$ cat src/rtl/fwd_hazard_ctrl_pkg.sv
// Shared pipeline types for the forwarding/hazard controller:
// select codes, FSM state and the shadow stage record.
package fwd_hazard_ctrl_pkg;

    localparam int RAW = 5;

    localparam logic [1:0] FWD_RF   = 2'd0;
    localparam logic [1:0] FWD_MEM  = 2'd1;
    localparam logic [1:0] FWD_WB   = 2'd2;
    localparam logic [1:0] FWD_ZERO = 2'd3;

    typedef enum logic {
        RUN  = 1'b0,
        HOLD = 1'b1
    } state_t;

    typedef struct packed {
        logic           valid;
        logic [RAW-1:0] rs1;
        logic [RAW-1:0] rs2;
        logic           use_rs1;
        logic           use_rs2;
        logic [RAW-1:0] rd;
        logic           regwrite;
        logic           memread;
    } stage_t;

    localparam stage_t STAGE_EMPTY = '0;

    function automatic logic writes_reg(
        input stage_t         s,
        input logic [RAW-1:0] r
    );
        return s.valid & s.regwrite & (s.rd == r);
    endfunction

endpackage

$ cat src/rtl/fwd_hazard_ctrl_fwd_sel.sv
// Operand forward select for one EX source: x0 first,
// then the youngest writer (MEM ALU result, then WB).
module fwd_sel
    import fwd_hazard_ctrl_pkg::*;
(
    input  logic [RAW-1:0] src,
    input  logic           use_src,
    input  stage_t         mem,
    input  stage_t         wb,
    output logic [1:0]     sel
);

    logic zero_src;
    logic mem_hit;
    logic wb_hit;

    assign zero_src = (src == '0);
    // a load in MEM has no data yet, so it must not forward from there
    assign mem_hit  = writes_reg(mem, src) & ~mem.memread;
    assign wb_hit   = writes_reg(wb, src);

    always_comb begin
        sel = FWD_RF;
        priority case (1'b1)
            !use_src: sel = FWD_RF;
            zero_src: sel = FWD_ZERO;
            mem_hit:  sel = FWD_MEM;
            wb_hit:   sel = FWD_WB;
            default:  sel = FWD_RF;
        endcase
    end

    logic unused_fields;
    assign unused_fields = ^{mem.rs1, mem.rs2, mem.use_rs1, mem.use_rs2,
                             wb.rs1, wb.rs2, wb.use_rs1, wb.use_rs2,
                             wb.memread};

endmodule

$ cat src/rtl/fwd_hazard_ctrl.sv
// Forwarding and load-use hazard controller with a shadow
// EX/MEM/WB pipeline and a counted stall FSM.
module fwd_hazard_ctrl
    import fwd_hazard_ctrl_pkg::*;
#(
    parameter int REG_AW     = RAW,
    parameter int LOAD_STALL = 1
) (
    input  logic              clk,
    input  logic              rst,
    input  logic              id_valid,
    input  logic [REG_AW-1:0] id_rs1,
    input  logic [REG_AW-1:0] id_rs2,
    input  logic              id_use_rs1,
    input  logic              id_use_rs2,
    input  logic [REG_AW-1:0] id_rd,
    input  logic              id_regwrite,
    input  logic              id_memread,
    input  logic              flush,
    output logic [1:0]        fwd_a,
    output logic [1:0]        fwd_b,
    output logic              stall,
    output logic              bubble
);

    localparam logic [1:0] CNT_LOAD = 2'(LOAD_STALL - 1);

    stage_t ex_q;
    stage_t mem_q;
    stage_t wb_q;
    stage_t id_rec;

    state_t     state_q;
    state_t     state_d;
    logic [1:0] cnt_q;
    logic [1:0] cnt_d;

    logic hazard;
    logic advance;

    always_comb begin
        id_rec          = STAGE_EMPTY;
        id_rec.valid    = id_valid;
        id_rec.rs1      = id_rs1;
        id_rec.rs2      = id_rs2;
        id_rec.use_rs1  = id_use_rs1;
        id_rec.use_rs2  = id_use_rs2;
        id_rec.rd       = id_rd;
        id_rec.regwrite = id_regwrite;
        id_rec.memread  = id_memread;
    end

    assign hazard = id_valid & ex_q.valid & ex_q.memread
                  & ex_q.regwrite & (ex_q.rd != '0)
                  & ((id_use_rs1 & (id_rs1 == ex_q.rd))
                   | (id_use_rs2 & (id_rs2 == ex_q.rd)));

    assign advance = id_valid & (state_q == RUN)
                   & ~hazard & ~flush;

    always_ff @(posedge clk) begin
        if (rst) begin
            ex_q  <= STAGE_EMPTY;
            mem_q <= STAGE_EMPTY;
            wb_q  <= STAGE_EMPTY;
        end else begin
            ex_q  <= advance ? id_rec : STAGE_EMPTY;
            mem_q <= ex_q;
            wb_q  <= mem_q;
        end
    end

    always_ff @(posedge clk) begin
        if (rst) begin
            state_q <= RUN;
            cnt_q   <= '0;
        end else begin
            state_q <= state_d;
            cnt_q   <= cnt_d;
        end
    end

    always_comb begin
        state_d = state_q;
        cnt_d   = cnt_q;
        if (flush) begin
            state_d = RUN;
            cnt_d   = '0;
        end else begin
            unique case (state_q)
                RUN: begin
                    if (hazard) begin
                        cnt_d   = CNT_LOAD;
                        state_d = (LOAD_STALL > 1) ? HOLD : RUN;
                    end
                end
                HOLD: begin
                    cnt_d = cnt_q - 2'd1;
                    if (cnt_q <= 2'd1) begin
                        state_d = RUN;
                    end
                end
                default: begin
                    state_d = RUN;
                    cnt_d   = '0;
                end
            endcase
        end
    end

    // a redirect always wins over the stall, but still bubbles EX
    always_comb begin
        stall  = 1'b0;
        bubble = 1'b0;
        unique case (state_q)
            RUN: begin
                stall  = hazard & ~flush;
                bubble = hazard | flush;
            end
            HOLD: begin
                stall  = ~flush;
                bubble = 1'b1;
            end
            default: begin
                stall  = 1'b0;
                bubble = 1'b0;
            end
        endcase
    end

    fwd_sel u_fwd_a (
        .src     (ex_q.rs1),
        .use_src (ex_q.valid & ex_q.use_rs1),
        .mem     (mem_q),
        .wb      (wb_q),
        .sel     (fwd_a)
    );

    fwd_sel u_fwd_b (
        .src     (ex_q.rs2),
        .use_src (ex_q.valid & ex_q.use_rs2),
        .mem     (mem_q),
        .wb      (wb_q),
        .sel     (fwd_b)
    );

endmodule
$ cat config.mk
export PLATFORM = ihp-sg13g2
export DESIGN_NAME = fwd_hazard_ctrl
export DESIGN_NICKNAME = d
export VERILOG_FILES = /design/src/rtl/fwd_hazard_ctrl_pkg.sv /design/src/rtl/fwd_hazard_ctrl_fwd_sel.sv /design/src/rtl/fwd_hazard_ctrl.sv
export SDC_FILE = /design/constraint.sdc
export NUM_CORES = 1
export LEC_CHECK = 0
export BUFFER_PORTS_ARGS = -buffer_cell sg13g2_buf_2
export CORE_AREA = 18 18 95 98
export DETAILED_ROUTE_END_ITERATION = 7
export DIE_AREA = 0 0 113 116
export PLACE_DENSITY = 0.75
export SLEW_MARGIN = 10
export SYNTH_ARGS = -nofsm -noshare
export SYNTH_HDL_FRONTEND = slang
export SYNTH_SLANG_ARGS = --single-unit
$ cat constraint.sdc
create_clock -name clk -period 1.5 [get_ports clk]
set_clock_uncertainty 0.2 [all_clocks]
set_input_delay 0.3 -clock clk [delete_from_list [all_inputs] [get_ports clk]]
set_output_delay 0.3 -clock clk [all_outputs]
set_load 0.01 [all_outputs]
$ cat ihp-sg13g2_excerpts/config.mk
# Excerpt of ihp-sg13g2/config.mk
# A value set with ?= is a default, which the design's own settings replace.
export DONT_USE_CELLS += \
sg13g2_lgcp_1 \
sg13g2_sighold \
sg13g2_slgcp_1 \
sg13g2_dfrbp_2
export IO_PLACER_V ?= Metal2
export IO_PLACER_H ?= Metal3
export CORE_MARGIN ?= 17.5
export PLACE_DENSITY ?= 0.65
export MIN_ROUTING_LAYER    ?= Metal2
export MAX_ROUTING_LAYER    ?= Metal5
$ cat ihp-sg13g2_excerpts/tech.lef
# Excerpt of ihp-sg13g2/lef/sg13g2_tech.lef
LAYER Metal1
  TYPE ROUTING ;
  DIRECTION HORIZONTAL ;
  PITCH 0.42 ;
  WIDTH 0.16 ;
END Metal1
LAYER Metal2
  TYPE ROUTING ;
  DIRECTION VERTICAL ;
  PITCH 0.48 ;
  WIDTH 0.20 ;
END Metal2
LAYER Metal3
  TYPE ROUTING ;
  DIRECTION HORIZONTAL ;
  PITCH 0.42 ;
  WIDTH 0.20 ;
END Metal3
LAYER Metal4
  TYPE ROUTING ;
  DIRECTION VERTICAL ;
  PITCH 0.48 ;
  WIDTH 0.20 ;
END Metal4
LAYER Metal5
  TYPE ROUTING ;
  DIRECTION HORIZONTAL ;
  PITCH 0.42 ;
  WIDTH 0.20 ;
END Metal5
# Excerpt of ihp-sg13g2/lef/sg13g2_stdcell.lef
SITE CoreSite
  CLASS CORE ;
  SIZE 0.48 BY 3.78 ;
END CoreSite
$ cat ihp-sg13g2_excerpts/setRC.tcl
# Excerpt of ihp-sg13g2/setRC.tcl
# Resistance in kohm and capacitance in pF, per um of wire. Final timing uses extracted values instead.
set_layer_rc -layer Metal2 -resistance 2.53519E-03 -capacitance 1.69121E-04
set_layer_rc -layer Metal3 -resistance 1.54329E-03 -capacitance 1.82832E-04
set_layer_rc -layer Metal4 -resistance 6.31424E-04 -capacitance 1.66454E-04
set_layer_rc -layer Metal5 -resistance 6.84051E-04 -capacitance 8.57431E-05
set_wire_rc -signal -resistance 2.07259E-03 -capacitance 1.73072E-04
set_wire_rc -clock -resistance 2.48603E-03 -capacitance 1.44812E-04
$ cat ihp-sg13g2_excerpts/cells.lib
/* Parts of the Liberty data used for synthesis and timing (excerpt, values as in the source). It
   holds, for a selection of cell families, the type with the most total area after synthesis. It
   also covers part of the worst setup path after layout. Some of that path's arcs have their delay
   table, with only the index points near the path's slews and loads. Of an arc's conditions, only
   those that set its delay on the path are kept. Everything else is left out. */
/* ihp-sg13g2/lib/sg13g2_stdcell_typ_1p20V_25C.lib */
library (sg13g2_stdcell_typ_1p20V_25C) {
  delay_model : table_lookup;
  capacitive_load_unit (1,pf);
  leakage_power_unit : "1pW";
  time_unit : "1ns";
  voltage_unit : "1V";
  nom_temperature : 25;
  nom_voltage : 1.2;
  operating_conditions (sg13g2_stdcell_typ_1p20V_25C) {
    process : 1;
    temperature : 25;
    voltage : 1.2;
  }
  lu_table_template (TIMING_DELAY_7x7ds1) {
    variable_1 : input_net_transition;
    variable_2 : total_output_net_capacitance;
  }
  cell (sg13g2_a22oi_1) {
    area : 10.8486;
    pin (Y) {
      direction : "output";
      function : "!((A1*A2)+(B1*B2))";
      timing () {
        related_pin : "B2";
        timing_sense : negative_unate;
        timing_type : combinational;
        when : "(A1 * !A2)";
        cell_fall (TIMING_DELAY_7x7ds1) {
          index_1 ("0.0966, 0.174");
          index_2 ("0.001, 0.0234, 0.039");
          values ( \
            "0.0598503, 0.170419, 0.23514", \
            "0.0741788, 0.206527, 0.275347" \
          );
        }
      }
    }
    pin (A1) {
      direction : "input";
      capacitance : 0.00310361;
    }
    pin (A2) {
      direction : "input";
      capacitance : 0.00309569;
    }
    pin (B1) {
      direction : "input";
      capacitance : 0.00303787;
    }
    pin (B2) {
      direction : "input";
      capacitance : 0.00301539;
    }
  }
  cell (sg13g2_buf_2) {
    area : 9.072;
    pin (X) {
      direction : "output";
      function : "A";
      timing () {
        related_pin : "A";
        timing_sense : positive_unate;
        timing_type : combinational;
        cell_rise (TIMING_DELAY_7x7ds1) {
          index_1 ("0.0186, 0.0966");
          index_2 ("0.001, 0.0468");
          values ( \
            "0.0560683, 0.126202", \
            "0.0935084, 0.164723" \
          );
        }
      }
    }
    pin (A) {
      direction : "input";
      capacitance : 0.00261926;
    }
  }
  cell (sg13g2_dfrbpq_1) {
    area : 48.9888;
    cell_leakage_power : 510.516;
    pin (Q) {
      direction : "output";
      function : "IQ";
    }
    pin (CLK) {
      direction : "input";
      capacitance : 0.00276968;
    }
    pin (D) {
      direction : "input";
      capacitance : 0.00141962;
    }
    pin (RESET_B) {
      direction : "input";
      capacitance : 0.00508666;
    }
    ff (IQ,IQN) {
      clear : "RESET_B'";
      clocked_on : "CLK";
      next_state : "D";
    }
  }
  cell (sg13g2_dfrbpq_2) {
    area : 50.8032;
    pin (Q) {
      direction : "output";
      function : "IQ";
      timing () {
        related_pin : "CLK";
        timing_sense : non_unate;
        timing_type : rising_edge;
        cell_fall (TIMING_DELAY_7x7ds1) {
          index_1 ("0.0186, 0.0966");
          index_2 ("0.001, 0.0468");
          values ( \
            "0.166796, 0.229169", \
            "0.204373, 0.266674" \
          );
        }
      }
    }
    pin (CLK) {
      direction : "input";
      capacitance : 0.00277906;
    }
    pin (D) {
      direction : "input";
      capacitance : 0.00142328;
    }
    pin (RESET_B) {
      direction : "input";
      capacitance : 0.00513072;
    }
    ff (IQ,IQN) {
      clear : "RESET_B'";
      clocked_on : "CLK";
      next_state : "D";
    }
  }
  cell (sg13g2_nor2b_1) {
    area : 9.072;
    cell_leakage_power : 130.258;
    pin (Y) {
      direction : "output";
      function : "!(A+!B_N)";
      timing () {
        related_pin : "B_N";
        timing_sense : positive_unate;
        timing_type : combinational;
        cell_rise (TIMING_DELAY_7x7ds1) {
          index_1 ("0.0966, 0.174");
          index_2 ("0.001, 0.0234, 0.039");
          values ( \
            "0.105429, 0.236985, 0.327056", \
            "0.126989, 0.258726, 0.348764" \
          );
        }
      }
    }
    pin (A) {
      direction : "input";
      capacitance : 0.00292348;
    }
    pin (B_N) {
      direction : "input";
      capacitance : 0.00226593;
    }
  }
  cell (sg13g2_o21ai_1) {
    area : 9.072;
    pin (Y) {
      direction : "output";
      function : "!((A1+A2)*B1)";
      timing () {
        related_pin : "A2";
        timing_sense : negative_unate;
        timing_type : combinational;
        cell_rise (TIMING_DELAY_7x7ds1) {
          index_1 ("0.0186, 0.0966, 0.174");
          index_2 ("0.001, 0.0234, 0.039");
          values ( \
            "0.0584838, 0.216364, 0.323736", \
            "0.0878974, 0.251992, 0.359716", \
            "0.108542, 0.286795, 0.394957" \
          );
        }
      }
    }
    pin (A1) {
      direction : "input";
      capacitance : 0.00337155;
    }
    pin (A2) {
      direction : "input";
      capacitance : 0.0033406;
    }
    pin (B1) {
      direction : "input";
      capacitance : 0.00320963;
    }
  }
  cell (sg13g2_xor2_1) {
    area : 14.5152;
    cell_leakage_power : 184.817;
    pin (X) {
      direction : "output";
      function : "(A^B)";
      timing () {
        related_pin : "A";
        timing_sense : positive_unate;
        timing_type : combinational;
        when : "!B";
        cell_fall (TIMING_DELAY_7x7ds1) {
          index_1 ("0.0186, 0.0966, 0.174");
          index_2 ("0.001, 0.0234, 0.039");
          values ( \
            "0.0876569, 0.14919, 0.184604", \
            "0.116582, 0.179129, 0.214719", \
            "0.136023, 0.200303, 0.236138" \
          );
        }
      }
    }
    pin (A) {
      direction : "input";
      capacitance : 0.00574527;
    }
    pin (B) {
      direction : "input";
      capacitance : 0.00513561;
    }
  }
}
The excerpt's cells in the synthesized netlist
- instances and area (cell type ; count ; total area (µm²)):
    dfrbpq_1 ; 38 ; 1861.6
    xor2_1 ; 22 ; 319.3
    nor2b_1 ; 18 ; 163.3
    o21ai_1 ; 6 ; 54.4
    a22oi_1 ; 1 ; 10.8
    other types (19) ; 89 ; 782.0
    total ; 174 ; 3191.5

Worst setup path after layout, arc by arc
With extracted wires. A load is pins plus wire; the timer also models wire resistance, so a delay can differ from the table's value at that load.
- path type: reg-to-output
- launch clock arrival: 0.2155 ns
- arcs (cell type ; arc ; transitions ; input wire delay (ns) ; input transition (ns) ; fanout ; load capacitance (pF) ; arc delay (ns) ; arrival at the output (ns)):
    dfrbpq_2 ; CLK to Q ; rise to fall ; 0.0000 ; 0.0378 ; 4 ; 0.0175 ; 0.1984 ; 0.4139
    buf_1 ; A to X ; fall to fall ; 0.0002 ; 0.0396 ; 1 ; 0.0094 ; 0.0822 ; 0.4963
    xor2_1 ; A to X ; fall to fall ; 0.0001 ; 0.0382 ; 1 ; 0.0067 ; 0.1106 ; 0.6070
    nor4_2 ; D to Y ; fall to rise ; 0.0001 ; 0.0595 ; 1 ; 0.0039 ; 0.0928 ; 0.6999
    a22oi_1 ; B2 to Y ; rise to fall ; 0.0000 ; 0.0985 ; 2 ; 0.0145 ; 0.1269 ; 0.8268
    o21ai_1 ; A2 to Y ; fall to rise ; 0.0003 ; 0.1127 ; 2 ; 0.0061 ; 0.1302 ; 0.9573
    nor2b_1 ; B_N to Y ; rise to rise ; 0.0000 ; 0.1049 ; 1 ; 0.0039 ; 0.1246 ; 1.0819
    buf_2 ; A to X ; rise to rise ; 0.0000 ; 0.0505 ; 1 ; 0.0120 ; 0.0883 ; 1.1702
- arrival time: 1.1704 ns
- data required time: 1.0000 ns
- path slack: -0.1704 ns

==> flow_summary_export.csv <==
group,metric,value,unit
run_status,status,"finished with violations",
setup_path,path_cells,"buf_1 > xor2_1 > nor4_2 > a22oi_1 > o21ai_1 > nor2b_1 > buf_2",
synthesis,syn-mean-instance-area,18.3,um^2
finish,fin_util,71.1,%
routing,ant_nets,0,
setup_path,startpoint_type,"register",
sta,min_period_over_period,111,%
synthesis,synthTopCellsByCount,"dfrbpq_1, inv_1, xor2_1, nor2_1, nor2b_1",
grt,overflow,0,
floorplanning,die_y,116,um
synthesis,syn_area,3190,um^2
sta,fanout_violations,0,
synthesis,ys_warn_count,1,
power,p_seq_share,72.3,%
power,leakagePower,125,nW
sta,slew_violations,0,
power,p_clk_share,22.2,%
power,totalPowerFinal,1.94,mW
synthesis,synth_top_area_cell,"dfrbpq_1",
grt,grt_first_pass_wirelength,7350,um
clocking,clk-insertion-delay-late,220,ps
sta,hold_viol,0,
grt,grt_start_max_net_pins,9,
synthesis,synthDistinctLibCells,24,
setup_path,cp_top_family,"compound AO/OA/AOI/OAI gates",
floorplanning,fp-row-count,20,
clocking,cts_made_buffers,9,
floorplanning,start_util,55.3,%
synthesis,ys_top_cells_by_area,"dfrbpq_1, xor2_1, nor2b_1",
finish,drive_gt1_share,22.4,%
power,p_sw_share,13.9,%
power,p_sw,270,uW
floorplanning,ios,29,
routing,routed-wl-metal4,21,um
power,combinationalPowerShare,5.5,%
placed_design,place.gp.congestion,0.507,
placed_design,place_area,3850,um^2
synthesis,yosysSeqAreaShare,58.3,%
routing,wl_metal3,1910,um
setup_path,crit_buf_inv,2,
sta,grt_setup_unrepaired,"true",
floorplanning,core_area,5770,um^2
routing,via_per_inst,4.56,
synthesis,yosysMostFrequentCell,"dfrbpq_1",
power,p_int,1.67,mW
synthesis,ys_ff_latch,38,
setup_path,critical_path_class,"reg2out",
finish,fill_cells,271,
sta,setup_viol,6,
run,drv_cap,0,
grt,grt_pass1_vias,1296,
sta,setup_ws,-170,ps
setup_path,critPathSlowestCell,"dfrbpq_2",
routing,drt_iter0_drc,70,
setup_path,endpoint_kind,"output pin",
power,p_per_area,474,nW/um^2
synthesis,yosys_most_used_dff,"dfrbpq_1",
setup_path,cpPeakStageDelay,200,ps
routing,drt_wl_total,4530,um
floorplanning,nWellTaps,0,
routing,drc,0,
finish,antennaDiodeCount,0,
clocking,cts_sinks,38,
sta,tightest_slew,171,ps
floorplanning,die_area,13100,um^2
placed_design,dp_hpwl,3670,um
sta,slew_headroom,93.2,%
setup_path,worst_ep_arrival_time,1170,ps
setup_path,critPathMaxFanout,4,
routing,dr_total_vias,1241,
clocking,ctsHtreeMaxLevel,3,
placed_design,portBuffers,28,
synthesis,synth_top_area_share,58.3,%
clocking,clk_transition_reported_paths,40,ps
power,ir_worst_vdd,10400,uV
routing,wl_per_cell,16.7,um
sta,min_period,1670,ps
grt,antenna_found_initial,0,
floorplanning,die_w,113,um
clocking,cts-root-buf,"buf_4",
sta,max_freq,599,MHz
setup_path,required,1000,ps
finish,finalNetCount,295,
finish,postLayoutCellArea,4100,um^2
routing,drt_pass1_iterations,4,
synthesis,syn_inst,174,
grt,grt_use_total,5.19,%
clocking,cts_tree,"built",
clocking,cts_max_path_buffers,2,
worst_hold_path,hp-class,"in2reg",
routing,drt-metal2-wl,2600,um
run_status,violations,"setup timing",
finish,synthToLayoutAreaGrowth,28.5,%
sta,finalHoldWorstSlack,23.7,ps
-- stage by stage --
step,instances,setup TNS (ps),setup WS [ps]
5_1_grt,272,-1120,-260
4_1_cts,270,-459,-185
6_report,272,-467,-170
3_3_place_gp,255,-1010,-97.4
3_5_place_dp,255,-1280,-119
2_1_floorplan,211,0,69.9
-- registers in the layout (all words and copies together) (netlist names) --
register	cells
ex_q	20
mem_q	8
wb_q	7
cnt_q	2
state_q	1
-- cell families (layout without fill, tap and decap cells) --
logic type | count (synthesis) | after routing | synth area share, %
other | 1 | 38 | 0.227
buffers and inverters | 26 | 87 | 5.06
AND/OR/NAND/NOR | 66 | 66 | 19.0
AO/OA/AOI/OAI | 13 | 13 | 3.75
flip-flops | 38 | 38 | 58.3
XOR/XNOR | 30 | 30 | 13.6
-- area by class of cell --
cell class	count	area, um^2	share of cell area (%)
Clock inverter	2	10.9	0.265
Inverter	23	125	3.05
Tie cell	38	276	6.72
Clock buffer	9	131	3.18
Multi-Input combinational cell	109	1210	29.5
Timing Repair Buffer	53	470	11.5
Sequential cell	38	1880	45.9
-- layer usage --
layer | part of all wire (%) | global-route usage [%] | vias to the layer above
Metal1 | - | - | 735
Metal2 | 57 | 13.3 | 496
Metal3 | 42 | 7.98 | 10
Metal4 | 0.46 | 0 | 0
Metal5 | 0 | 0 | -
-- path summary, 6_finish.rpt --
kind / startpoint / end / slack [ps] / cells past startpoint
max: ex_q[3] / stall / -170 / 7
min: id_memread / ex_q[0] / 20 / 3
max reg2reg: ex_q[3] / ex_q[16] / 100 / 9
min reg2reg: ex_q[0] / mem_q[0] / 80 / 1
-- power by group through the flow --
stage                     clock network (mW)  logic, mW  registers, mW
final                                  0.431      0.106           1.41
after global routing                   0.485      0.120           1.41
after CTS                              0.446      0.103           1.40
after detailed placement                   0     0.0999           1.42
after global placement                     0     0.0984           1.42
after floorplan                            0     0.0577           1.42
-- cell usage in the layout, fill, tap and decap left out, types with 5 or more instances in the layout --
cell type / instances
buf_2: 29
nor4_2: 5
nor2_1: 21
inv_1: 25
a21oi_1: 6
buf_1: 22
xor2_1: 22
dfrbpq_2: 11
tiehi: 38
nor2b_1: 18
xnor2_1: 8
buf_4: 9
dfrbpq_1: 27
o21ai_1: 6
-- worst min-delay path: cells and delay by family --
kind | cells | cell delay, ps
buffers and inverters | 2 | 90
AND/OR/NAND/NOR | 1 | 30
-- repair_timing --
action / 4_1_cts / 5_1_grt
endpoints found under the setup margin: 6 / 9
resized for setup: 13 / 3
pin swaps: 14 / 8
setup buffers: 4 / 2
hold buffers: 0 / 0
Note: power is estimated with default switching activity, not from simulation.
